`config.mk`:
```
export PLATFORM = ihp-sg13g2
export DESIGN_NAME = avalon_seg_writer_master_flat
export DESIGN_NICKNAME = d
export VERILOG_FILES = /design/src/rtl/avalon_seg_writer_master_pkg.sv /design/src/rtl/avalon_seg_writer_master_if.sv /design/src/rtl/avalon_seg_writer_master.sv /design/src/flat_wrapper.sv
export SDC_FILE = /design/constraint.sdc
export NUM_CORES = 1
export LEC_CHECK = 0
export BUFFER_PORTS_ARGS = -buffer_cell sg13g2_buf_2
export CAP_MARGIN = 15
export CORE_UTILIZATION = 25
export DETAILED_ROUTE_END_ITERATION = 16
export MAX_ROUTING_LAYER = Metal4
export SYNTH_ARGS = -nofsm -noshare
export SYNTH_HDL_FRONTEND = slang
export SYNTH_SLANG_ARGS = --single-unit
export TNS_END_PERCENT = 20
```
`constraint.sdc`:
```
create_clock -name clk -period 0.85 [get_ports clk]
set_input_delay 0 -clock clk [delete_from_list [all_inputs] [get_ports clk]]
set_output_delay 0 -clock clk [all_outputs]
set_load 0.005 [all_outputs]
```
`src/rtl/avalon_seg_writer_master_pkg.sv`:
```
// Shared types and constants for the 7-segment Avalon-MM writer.
package seg_avalon_pkg;

  typedef enum logic [1:0] {IDLE, SCAN, WRITE} seg_wr_state_t;

  localparam int         SEG_AVM_DATA_W     = 32;
  localparam logic [3:0] SEG_AVM_BYTEENABLE = 4'b0001;

endpackage

```
`src/rtl/avalon_seg_writer_master_if.sv`:
```
// Value handshake plus Avalon-MM write bus; master = writer side, slave = environment side.
interface avalon_seg_writer_master_if #(
  parameter int NUM_SEGMENT = 6,
  parameter int ADDR_W      = 3
);
  import seg_avalon_pkg::*;

  logic [NUM_SEGMENT*4-1:0]  value_i;
  logic                      value_valid_i;
  logic                      value_ready_o;
  logic                      done_o;
  logic [ADDR_W-1:0]         avm_address_o;
  logic [3:0]                avm_byteenable_o;
  logic                      avm_write_o;
  logic [SEG_AVM_DATA_W-1:0] avm_writedata_o;
  logic                      avm_waitrequest_i;

  modport master (
    input  value_i, value_valid_i, avm_waitrequest_i,
    output value_ready_o, done_o, avm_address_o, avm_byteenable_o,
           avm_write_o, avm_writedata_o
  );

  modport slave (
    output value_i, value_valid_i, avm_waitrequest_i,
    input  value_ready_o, done_o, avm_address_o, avm_byteenable_o,
           avm_write_o, avm_writedata_o
  );

endinterface

```
`src/rtl/avalon_seg_writer_master.sv`:
```
// Writes one hex digit per Avalon word (addr = digit index), all outputs registered.
// SEG_WRITER_SKIP_UNCHANGED_EN: skip digits equal to a shadow of the last written value.
module avalon_seg_writer_master
  import seg_avalon_pkg::*;
#(
  parameter int NUM_SEGMENT = 6,
  parameter int ADDR_W      = 3
) (
  input  logic                        clk,
  input  logic                        rst_n,
  avalon_seg_writer_master_if.master  bus
);

  localparam int               IDX_W    = (NUM_SEGMENT > 1) ? $clog2(NUM_SEGMENT) : 1;
  localparam logic [IDX_W-1:0] LAST_IDX = IDX_W'(NUM_SEGMENT - 1);

  seg_wr_state_t             r_state;
  logic [IDX_W-1:0]          r_idx;
  logic [NUM_SEGMENT*4-1:0]  r_value;
  logic                      r_ready;
  logic                      r_done;
  logic [ADDR_W-1:0]         r_addr;
  logic [3:0]                r_be;
  logic                      r_write;
  logic [SEG_AVM_DATA_W-1:0] r_wdata;

  logic [3:0]                w_digit;
  logic                      w_sel;
  logic                      w_last;

  always_comb begin
    w_digit = 4'h0;
    for (int k = 0; k < NUM_SEGMENT; k++) begin
      if (r_idx == IDX_W'(k)) w_digit = r_value[k*4 +: 4];
    end
  end

  assign w_last = (r_idx == LAST_IDX);

`ifdef SEG_WRITER_SKIP_UNCHANGED_EN
  logic [NUM_SEGMENT*4-1:0] r_shadow;
  logic [3:0]               w_shadow_digit;

  always_comb begin
    w_shadow_digit = 4'h0;
    for (int k = 0; k < NUM_SEGMENT; k++) begin
      if (r_idx == IDX_W'(k)) w_shadow_digit = r_shadow[k*4 +: 4];
    end
  end

  assign w_sel = (w_digit != w_shadow_digit);

  // Shadow mirrors the slave: only accepted writes update it.
  always_ff @(posedge clk or negedge rst_n) begin
    if (!rst_n) begin
      r_shadow <= '0;
    end else if (r_state == WRITE && !bus.avm_waitrequest_i) begin
      for (int k = 0; k < NUM_SEGMENT; k++) begin
        if (r_idx == IDX_W'(k)) r_shadow[k*4 +: 4] <= r_wdata[3:0];
      end
    end
  end
`else
  assign w_sel = 1'b1;
`endif

  always_ff @(posedge clk or negedge rst_n) begin
    if (!rst_n) begin
      r_state <= IDLE;
      r_idx   <= '0;
      r_value <= '0;
      r_ready <= 1'b0;
      r_done  <= 1'b0;
      r_addr  <= '0;
      r_be    <= 4'h0;
      r_write <= 1'b0;
      r_wdata <= '0;
    end else begin
      r_done <= 1'b0;
      case (r_state)
        IDLE: begin
          r_ready <= 1'b1;
          if (bus.value_valid_i && r_ready) begin
            r_value <= bus.value_i;
            r_idx   <= '0;
            r_ready <= 1'b0;
            r_state <= SCAN;
          end
        end
        SCAN: begin
          if (w_sel) begin
            r_addr  <= ADDR_W'(r_idx);
            r_wdata <= {{(SEG_AVM_DATA_W-4){1'b0}}, w_digit};
            r_be    <= SEG_AVM_BYTEENABLE;
            r_write <= 1'b1;
            r_state <= WRITE;
          end else if (w_last) begin
            r_done  <= 1'b1;
            r_ready <= 1'b1;
            r_state <= IDLE;
          end else begin
            r_idx <= r_idx + IDX_W'(1);
          end
        end
        WRITE: begin
          // Address/data/byteenable hold until the slave drops waitrequest.
          if (!bus.avm_waitrequest_i) begin
            r_write <= 1'b0;
            r_be    <= 4'h0;
            if (w_last) begin
              r_done  <= 1'b1;
              r_ready <= 1'b1;
              r_state <= IDLE;
            end else begin
              r_idx   <= r_idx + IDX_W'(1);
              r_state <= SCAN;
            end
          end
        end
        default: r_state <= IDLE;
      endcase
    end
  end

  assign bus.value_ready_o    = r_ready;
  assign bus.done_o           = r_done;
  assign bus.avm_address_o    = r_addr;
  assign bus.avm_byteenable_o = r_be;
  assign bus.avm_write_o      = r_write;
  assign bus.avm_writedata_o  = r_wdata;

endmodule

```
`src/flat_wrapper.sv`:
```
// flat-port wrapper written by rule: the top's interface ports become plain ports
module avalon_seg_writer_master_flat import seg_avalon_pkg::*;
#(
  parameter int NUM_SEGMENT = 6,
  parameter int ADDR_W      = 3
)
  (clk, rst_n, bus_value_i, bus_value_valid_i, bus_avm_waitrequest_i, bus_value_ready_o, bus_done_o, bus_avm_address_o, bus_avm_byteenable_o, bus_avm_write_o, bus_avm_writedata_o);
  avalon_seg_writer_master_if #(.NUM_SEGMENT(NUM_SEGMENT), .ADDR_W(ADDR_W)) bus_i ();
  input  logic clk;
  input  logic rst_n;
  input wire logic [$bits(bus_i.value_i)-1:0] bus_value_i;
  input wire logic [$bits(bus_i.value_valid_i)-1:0] bus_value_valid_i;
  input wire logic [$bits(bus_i.avm_waitrequest_i)-1:0] bus_avm_waitrequest_i;
  output wire logic [$bits(bus_i.value_ready_o)-1:0] bus_value_ready_o;
  output wire logic [$bits(bus_i.done_o)-1:0] bus_done_o;
  output wire logic [$bits(bus_i.avm_address_o)-1:0] bus_avm_address_o;
  output wire logic [$bits(bus_i.avm_byteenable_o)-1:0] bus_avm_byteenable_o;
  output wire logic [$bits(bus_i.avm_write_o)-1:0] bus_avm_write_o;
  output wire logic [$bits(bus_i.avm_writedata_o)-1:0] bus_avm_writedata_o;
  assign bus_i.value_i = bus_value_i;
  assign bus_i.value_valid_i = bus_value_valid_i;
  assign bus_i.avm_waitrequest_i = bus_avm_waitrequest_i;
  assign bus_value_ready_o = bus_i.value_ready_o;
  assign bus_done_o = bus_i.done_o;
  assign bus_avm_address_o = bus_i.avm_address_o;
  assign bus_avm_byteenable_o = bus_i.avm_byteenable_o;
  assign bus_avm_write_o = bus_i.avm_write_o;
  assign bus_avm_writedata_o = bus_i.avm_writedata_o;
  avalon_seg_writer_master #(.NUM_SEGMENT(NUM_SEGMENT), .ADDR_W(ADDR_W)) u_core (.clk(clk), .rst_n(rst_n), .bus(bus_i));
endmodule
```
==> impl_metrics.json, run 1 <==
{
  "status": "complete, no violations",
  "grt_max_degree": 9,
  "layout-drive-gt1-share_pct": 26.4,
  "die_area_um2": 23800,
  "clkLatencyLatePin_ns": 0.23,
  "final_area_um2": 4790,
  "syn_area_per_cell_um2": 19.8,
  "fanout_violations": 0,
  "syn_inst": 180,
  "hold_viol": 0,
  "dp_hpwl_um": 5300,
  "overflow": 0,
  "drt-pass1-iter-count": 4,
  "r2r-start": "u_core.r_state[1]",
  "pwr-share-comb_pct": 33.3,
  "wl_um": 6950,
  "leakage_nw": 601,
  "ant_nets": 0,
  "critical_path_class": "reg -> reg",
  "clkPwrFrac_pct": 12.2,
  "worstRegToRegCells": 5,
  "core_area_um2": 13900,
  "cts-root-buf": "buf_4",
  "critPathLaunchType": "flop",
  "slew_violations": 0,
  "n_fill_cell": 920,
  "preCtsSetupSlack_ns": -0.0182,
  "post_drt_wl_per_cell_um": 23.8,
  "required_ns": 0.96,
  "switching_power_mw": 1.67,
  "area_delta_synth_final_pct": 34.5,
  "die_h_um": 154,
  "fin_nets": 315,
  "clk_pin_slew_ns": 0.04,
  "min_period_ns": 0.850,
  "p_per_area_nw_per_um2": 1550,
  "dr_total_vias": 1412,
  "p_seq_share_pct": 54.5,
  "maxSlewHeadroom_pct": 90.8,
  "placed_area_um2": 4060,
  "tritoncts_num_sinks": 39,
  "seq_area_frac_synth_pct": 53.7,
  "ys_ff_latch": 39,
  "tap_cells": 0,
  "h-tree-depth": 3,
  "period_share_pct": 100,
  "fin_skew_ns": 0.00448,
  "startpoint": "u_core.r_state[1]",
  "numCtsBuffers": 9,
  "grt_pass1_wl_um": 10700,
  "final_cell_mix": "45 x buf_2, 34 x buf_1, 34 x dfrbpq_1, 31 x tielo, 29 x mux2_1",
  "fmax_mhz": 1180,
  "setup.worst_path.end_class": "flop",
  "yosys.area.top_type_share_pct": 53.7,
  "grt_pass1_vias": 1612,
  "r2r-end": "u_core.r_value[8]",
  "routed_via_density": 4.84,
  "worst_pin_slew_ns": 0.230,
  "ir_drop_mv": 29.5,
  "yosysWarnings": 1,
  "syn_area_um2": 3560,
  "cp.arrival_ns": 0.96,
  "diodes": 0,
  "power.total_mw": 7.41,
  "hold_class": "in -> reg",
  "fp.dieW_um": 154,
  "cts_buffer_depth": 2,
  "p_sw_share_pct": 22.6,
  "drt_iter0_markers": 65,
  "fp-row-count": 31,
  "grt_use_total_pct": 5.66,
  "p_int_mw": 5.74,
  "finalSetupViolations": 0,
  "rsz0062_at_grt": "yes",
  "synthTopCellsByArea": "dfrbpq_1 54%, mux2_1 15%, buf_1 6.7%",
  "final_common_cell": "buf_2",
  "start_util_pct": 25.5,
  "cts_tree": "built",
  "numPortBuffers": 38,
  "crit_end": "u_core.r_value[8]",
  "antenna_found_initial": 0,
  "cap_viol_max_count": 0,
  "critPathMaxFanout": 6,
  "synth.distinct_cells": 23,
  "reg2reg_slack_ns": 0.0004,
  "io_pins": 70,
  "fin_ws_ns": 0.000404,
  "gp_congestion": 0.601,
  "synth_area_leader_cell": "dfrbpq_1",
  "drc": 0
}
-- per-stage QoR --
step                std cells  utilization, %  hold WS [ns]  setup TNS, ns
floorplan                 210               -        0.0970              0
global placement          243            29.1         0.191        -0.0150
detailed placement        243            29.1         0.191        -0.0623
CTS                       289            33.9       0.00421        -0.0182
global route              292            34.3         0.241         -0.345
finish                    292            34.3         0.230              0
-- routing by layer --
layer	vias up	global-route usage, %	wire (µm)
Metal1	805	-	-
Metal2	593	11.0	4120
Metal3	14	5.91	2780
Metal4	0	0	54
Metal5	-	-	0
-- registers in the layout (all words and copies together), names as in the netlist --
signal                       count
u_core.bus.done_o                1
u_core.r_idx                     3
u_core.bus.avm_writedata_o       4
u_core.bus.avm_address_o         3
u_core.bus.value_ready_o         1
u_core.r_state                   2
u_core.r_value                  24
u_core.bus.avm_byteenable_o      1
-- cell families after synthesis --
| group | after synthesis | synth area share (%) |
|---|---|---|
| other cells | 1 | 0.204 |
| compound gates | 27 | 7.94 |
| buf+inv | 48 | 13.0 |
| mux | 34 | 17.6 |
| simple gates | 31 | 7.54 |
| flops | 39 | 53.7 |
-- Yosys cell counts --
| cell | instances |
|---|---|
| and2_1 | 3 |
| nor2_2 | 1 |
| a22oi_1 | 7 |
| buf_16 | 2 |
| nand3b_1 | 2 |
| a21o_1 | 1 |
| buf_8 | 2 |
| dfrbpq_1 | 39 |
| mux2_2 | 5 |
| nand2b_1 | 3 |
| buf_4 | 3 |
| nand2_1 | 8 |
| o21ai_1 | 10 |
| a21oi_1 | 5 |
| buf_1 | 33 |
| nor2_1 | 6 |
| a221oi_1 | 4 |
| inv_1 | 8 |
| nor2b_2 | 1 |
| tielo | 1 |
| nor3_1 | 2 |
| nor2b_1 | 5 |
| mux2_1 | 29 |
-- worst max-delay path, stage by stage, from the launching register on --
cell and delay, ns:
dfrbpq_2 0.20, nor2_2 0.07, and2_1 0.11, buf_8 0.10, buf_8 0.08, mux2_2 0.17
-- repair_timing --
action | 4_1_cts | 5_1_grt
endpoints found under the setup margin | 22 | 28
setup buffers | 5 | 2
resized for setup | 4 | 10
endpoints found under the hold margin | 25 | 1
hold buffers | 25 | 1
pin swaps | 2 | 8
-- power groups by stage --
stage	Clock [mW]	Combinational, mW	Sequential [mW]
floorplan	0	1.71	3.95
global placement	0	2.17	4.09
detailed placement	0	2.18	4.09
CTS	0.937	2.41	4.06
global route	1.01	2.70	4.14
finish	0.906	2.47	4.04
-- cell type report --
cell class	instances	area, µm²	area share (%)
clock buffers	15	174	3.64
repair buffers	106	1230	25.6
clock inverters	1	5.44	0.114
multi-input cells	92	1190	24.9
inverters	8	43.5	0.909
tie cells	31	225	4.70
flip-flops and latches	39	1920	40.1
-- how the worst min path moves through the flow --
stage	end	depth (start not counted)	start
2_1_floorplan	u_core.bus.avm_address_o[0]	0	rst_n
3_3_place_gp	u_core.r_value[14]	2	bus_value_i[14]
3_5_place_dp	u_core.r_value[14]	2	bus_value_i[14]
4_1_cts	u_core.r_value[10]	1	rst_n
5_1_grt	u_core.r_value[18]	5	bus_value_valid_i
6_report	u_core.r_idx[2]	6	bus_value_valid_i
Note: power is estimated with default switching activity, not from simulation.
==> inputs of run 2 (changes only) <==
- CORE_UTILIZATION: 25 -> 40
- PLACE_DENSITY: unset -> 0.68
- SKIP_LAST_GASP: unset -> 1
==> run 2 against run 1 <==
Effect of this change:
- the flow now finishes with violations (setup timing)
- wire length fell by 8.5%
- core utilization rose by 21 points
- clock power fell by 2.6%
- via count fell by 1.6%
- largest cell class unchanged
- sequential cell count did not move
- power fell by 3.1%
- worst setup slack got worse by 0.014 ns
- critical path depth fell by 1
==> impl_metrics.json, run 2 (synthesis gave the netlist of run 1 again) <==
{
  "dr_total_vias": 1390,
  "dp_hpwl_um": 4770,
  "fp-row-count": 24,
  "start_util_pct": 41.9,
  "slowest_stage": "dfrbpq_1",
  "grt.busiest_layer": "Metal2",
  "ir_drop_mv": 18.3,
  "grt_max_degree": 9,
  "cts_buffer_depth": 2,
  "grt_pass1_wl_um": 9560,
  "cts-root-buf": "buf_4",
  "required_ns": 0.96,
  "fanout_violations": 0,
  "rsz0062_at_grt": "yes",
  "gr-usage-metal2_pct": 13.3,
  "top_register": "u_core.r_value",
  "drt_iter0_markers": 43,
  "reg2reg_slack_ns": -0.01,
  "cts_setup_buffers": 0,
  "placed_area_um2": 4010,
  "leakage_nw": 270,
  "fp.dieW_um": 129,
  "max_stage_delay_ns": 0.18,
  "worst_pin_slew_ns": 0.215,
  "drt-pass1-iter-count": 4,
  "grtUsagemetal4_pct": 0.0286,
  "tritoncts_num_sinks": 39,
  "numCtsBuffers": 9,
  "cap_viol_max_count": 0,
  "drc": 0,
  "numPortBuffers": 38,
  "critPathMaxFanout": 5,
  "cp.arrival_ns": 0.98,
  "ant_nets": 0,
  "h-tree-depth": 3,
  "final_area_um2": 4680,
  "layout-drive-gt1-share_pct": 26.9,
  "critPathBufInv": 1,
  "tap_cells": 0,
  "finalSetupTns_ns": -0.0264,
  "hold_class": "in -> reg",
  "setup.worst_path.end_class": "flop",
  "status": "complete, but fails checks",
  "critical_path_class": "reg -> reg",
  "finalSetupViolations": 2,
  "preCtsSetupSlack_ns": -0.0451,
  "period_share_pct": 102,
  "die_h_um": 129,
  "final_common_cell": "buf_2",
  "slew_violations": 0,
  "violations": "setup timing",
  "worstPathCellList": "and2_1, and2_2, buf_4, mux2_2",
  "clk_pin_slew_ns": 0.04,
  "p_per_area_nw_per_um2": 1530,
  "wl_um": 6360,
  "fin_nets": 306,
  "diodes": 0,
  "gp_congestion": 0.603,
  "cts_tree": "built",
  "critPathLaunchType": "flop",
  "maxSlewHeadroom_pct": 91.4,
  "largest_reg_flops": 24,
  "fin_ws_ns": -0.0139,
  "io_pins": 70,
  "clkLatencyLatePin_ns": 0.23,
  "crit_family": "simple AND/OR/NAND/NOR gates",
  "hold_viol": 0,
  "grt_use_total_pct": 7.44,
  "antenna_found_initial": 0,
  "post_drt_wl_per_cell_um": 22.5,
  "overflow": 0,
  "core_area_um2": 8490,
  "min_period_ns": 0.864,
  "grt_util_metal3_pct": 8.64,
  "area_delta_synth_final_pct": 31.5,
  "fmax_mhz": 1160,
  "routed_via_density": 4.91,
  "final_cell_mix": "41 x buf_2, 36 x dfrbpq_1, 31 x tielo, 29 x mux2_1, 27 x buf_1",
  "grt_pass1_vias": 1573,
  "fin_skew_ns": 0.00631,
  "die_area_um2": 16700
}
## run 2: cell count changes in the layout (fill, tap and decap cells not counted), moves of 2 or more
cell,delta
buf_1,-7
buf_16,-2
buf_2,-4
buf_4,+3
dfrbpq_1,+2
dfrbpq_2,-2
## run 2: metrics by stage
| step | hold slack [ns] | cells | total power, mW | utilization [%] |
|---|---|---|---|---|
| after global routing | 0.155 | 283 | 7.60 | 55.1 |
| after detailed placement | 0.190 | 241 | 6.15 | 47.2 |
| after CTS | 0.149 | 283 | 7.17 | 54.6 |
| after floorplan | 0.0970 | 210 | 5.66 | - |
| final | 0.166 | 283 | 7.18 | 55.1 |
| after global placement | 0.190 | 241 | 6.12 | 47.2 |
## run 2: worst min-delay path: cells and delay by family
family,cells,cell delay [ns]
AND/OR/NAND/NOR,2,0.20
AO/OA/AOI/OAI,1,0.10
buffers and inverters,1,0.06
## run 2: layout make-up
type / instances / area (µm²)
repair buffers: 97 / 1120
multi-input cells: 92 / 1200
fillers: 475 / 3810
tie cells: 31 / 225
flip-flops and latches: 39 / 1920
clock inverters: 1 / 5.44
clock buffers: 15 / 174
inverters: 8 / 45.4
## run 2: power by group
group	internal (mW)	switching, mW
combinational	1.43	0.853
sequential	3.69	0.329
clock	0.470	0.412
## run 2: final timing paths
kind                                        startpoint  cells past startpoint                           to
setup / recovery              u_core.bus.value_ready_o                      4            u_core.r_value[7]
hold / removal                       bus_value_valid_i                      4            u_core.r_state[0]
setup reg to reg              u_core.bus.value_ready_o                      4            u_core.r_value[7]
hold reg to reg            u_core.bus.avm_address_o[1]                      2  u_core.bus.avm_address_o[1]
max in group asynchronous                        rst_n                      4            u_core.bus.done_o
min in group asynchronous                        rst_n                      2            u_core.r_value[5]
## run 2: routing by layer
metal   wire length [µm]  share of wire (%)
Metal3              2680                 42
Metal5                 0                  0
Metal2              3610                 57
Metal4                69                1.1
## run 2: timing repair
action / 4_1_cts / 5_1_grt
gates cloned: 0 / 0
endpoints found under the hold margin: 29 / 0
pin swaps: 0 / 4
hold buffers: 26 / 0
endpoints found under the setup margin: 31 / 23
resized for setup: 4 / 10
==> inputs of run 3 (changes only) <==
==> constraint.sdc (replaced) <==
create_clock -name clk -period 0.85 [get_ports clk]
set_input_delay 0 -clock clk [delete_from_list [all_inputs] [get_ports clk]]
set_output_delay 0 -clock clk [all_outputs]
set_load 0.1 [all_outputs]
==> run 3 against run 2 <==
Effect of this change:
- the flow still finishes with violations (setup timing)
- worst setup slack improved by 0.0084 ns
- core utilization rose by 1.9 points
- clock skew fell by 0.0018 ns
- sequential share of layout area fell by 1.3 points
- first-iteration DRC count rose by 35%
- critical path depth rose by 1
- clock power rose by 0.9%
- critical endpoint is now u_core.r_value[11]
==> impl_metrics.json, run 3 (synthesis gave the netlist of run 1 again) <==
{
  "wl_metal4_um": 23,
  "core_area_um2": 8490,
  "wl_metal2_um": 3620,
  "startpoint": "u_core.r_state[1]",
  "start_util_pct": 41.9,
  "antenna_found_initial": 0,
  "cap_viol_max_count": 0,
  "grt_pass1_vias": 1525,
  "finalSetupViolations": 5,
  "cts_buffer_depth": 2,
  "drt-pass1-iter-count": 4,
  "overflow": 0,
  "leakage_nw": 260,
  "clkLatencyLatePin_ns": 0.23,
  "whs_ns": 0.0923,
  "routed_via_density": 4.78,
  "final_common_cell": "buf_2",
  "wl_um": 6310,
  "hold_class": "in -> async",
  "slew_violations": 0,
  "die_area_um2": 16700,
  "r2r-start": "u_core.r_state[1]",
  "tritoncts_num_sinks": 39,
  "dr_total_vias": 1414,
  "dp_hpwl_um": 4920,
  "largest_reg_flops": 24,
  "crit_end": "u_core.r_value[11]",
  "required_ns": 0.96,
  "cts_tree": "built",
  "fmax_mhz": 1170,
  "dp_cells": 250,
  "numPortBuffers": 38,
  "drc": 0,
  "reg2reg_slack_ns": -0.006,
  "layout-drive-gt1-share_pct": 26.0,
  "worstRegToRegCells": 5,
  "clk_pin_slew_ns": 0.04,
  "p_per_area_nw_per_um2": 1730,
  "grt_pass1_wl_um": 9450,
  "post_drt_wl_per_cell_um": 21.3,
  "fp.dieW_um": 129,
  "critical_path_class": "reg -> reg",
  "fanout_violations": 0,
  "grt_use_total_pct": 7.33,
  "hold_viol": 0,
  "fin_ws_ns": -0.00553,
  "rsz0062_at_grt": "yes",
  "ant_nets": 0,
  "grt_max_degree": 9,
  "status": "complete, but fails checks",
  "maxSlewHeadroom_pct": 91.1,
  "final_cell_mix": "43 x buf_2, 36 x buf_1, 34 x dfrbpq_1, 31 x tielo, 29 x mux2_1",
  "ir_drop_mv": 14.2,
  "die_h_um": 129,
  "top_register": "u_core.r_value",
  "finalSetupTns_ns": -0.0249,
  "io_pins": 70,
  "numCtsBuffers": 9,
  "cp.arrival_ns": 0.97,
  "critPathLaunchType": "flop",
  "diodes": 0,
  "violations": "setup timing",
  "drt_iter0_markers": 58,
  "power.total_mw": 8.39,
  "worst_pin_slew_ns": 0.223,
  "area_delta_synth_final_pct": 36.1,
  "metal3_length_um": 2660,
  "cts-root-buf": "buf_4",
  "min_period_ns": 0.856,
  "fin_nets": 319,
  "fin_skew_ns": 0.00452,
  "critPathMaxFanout": 7,
  "preCtsSetupSlack_ns": -0.0162,
  "gp_congestion": 0.587,
  "period_share_pct": 101,
  "final_cells": 296,
  "r2r-end": "u_core.r_value[11]",
  "setup.worst_path.end_class": "flop",
  "tap_cells": 0,
  "fp-row-count": 24,
  "h-tree-depth": 3
}
## run 3: cell count changes in the layout (fill, tap and decap cells not counted), moves of 3 or more
cell | previous run | this run
buf_1 | 27 | 36
nor2b_1 | 2 | 5
nor2b_2 | 4 | 1
buf_8 | 4 | 7
buf_4 | 14 | 11
## run 3: final cells by class
cell class | count | area, µm²
Fill cell | 468 | 3650
Sequential cell | 39 | 1920
Timing Repair Buffer | 110 | 1290
Multi-Input combinational cell | 92 | 1190
Tie cell | 31 | 225
Clock buffer | 15 | 174
Inverter | 8 | 43.5
Clock inverter | 1 | 5.44
## run 3: stage by stage
step                area (µm²)  util, %
floorplan                 3780        -
global placement          4130     48.7
detailed placement        4140     48.8
CTS                       4780     56.2
global route              4840     57.1
finish                    4840     57.1
## run 3: power breakdown
group,internal [mW],switching [mW],total [mW]
Combinational,1.60,1.85,3.45
Clock,0.470,0.420,0.890
Sequential,3.70,0.348,4.05
## run 3: worst min path at each step
stage	startpoint	end	slack, ns	cells past startpoint
floorplan	rst_n	u_core.bus.avm_address_o[0]	0.1	0
global placement	bus_value_i[17]	u_core.r_value[17]	0.19	2
detailed placement	bus_value_i[17]	u_core.r_value[17]	0.19	2
CTS	rst_n	u_core.r_value[15]	0.08	2
global route	rst_n	u_core.r_value[15]	0.07	2
finish	rst_n	u_core.r_value[15]	0.09	2
## run 3: per-layer routing
layer,track usage [%],part of all wire [%],vias up
Metal5,-,0,-
Metal4,0,0.36,0
Metal3,8.31,42,6
Metal2,13.4,57,593
Metal1,-,-,815
## run 3: critical path: stages (launching register included)
cell      delay (ns)
dfrbpq_2        0.20
nor2_2          0.07
and2_2          0.14
buf_8           0.09
buf_2           0.09
mux2_1          0.15
## run 3: timing repair
item / 4_1_cts / 5_1_grt
setup buffers: 1 / 2
hold buffers: 27 / 0
endpoints found under the hold margin: 27 / 0
pin swaps: 0 / 3
setup endpoints to repair: 26 / 32
resized for setup: 4 / 9
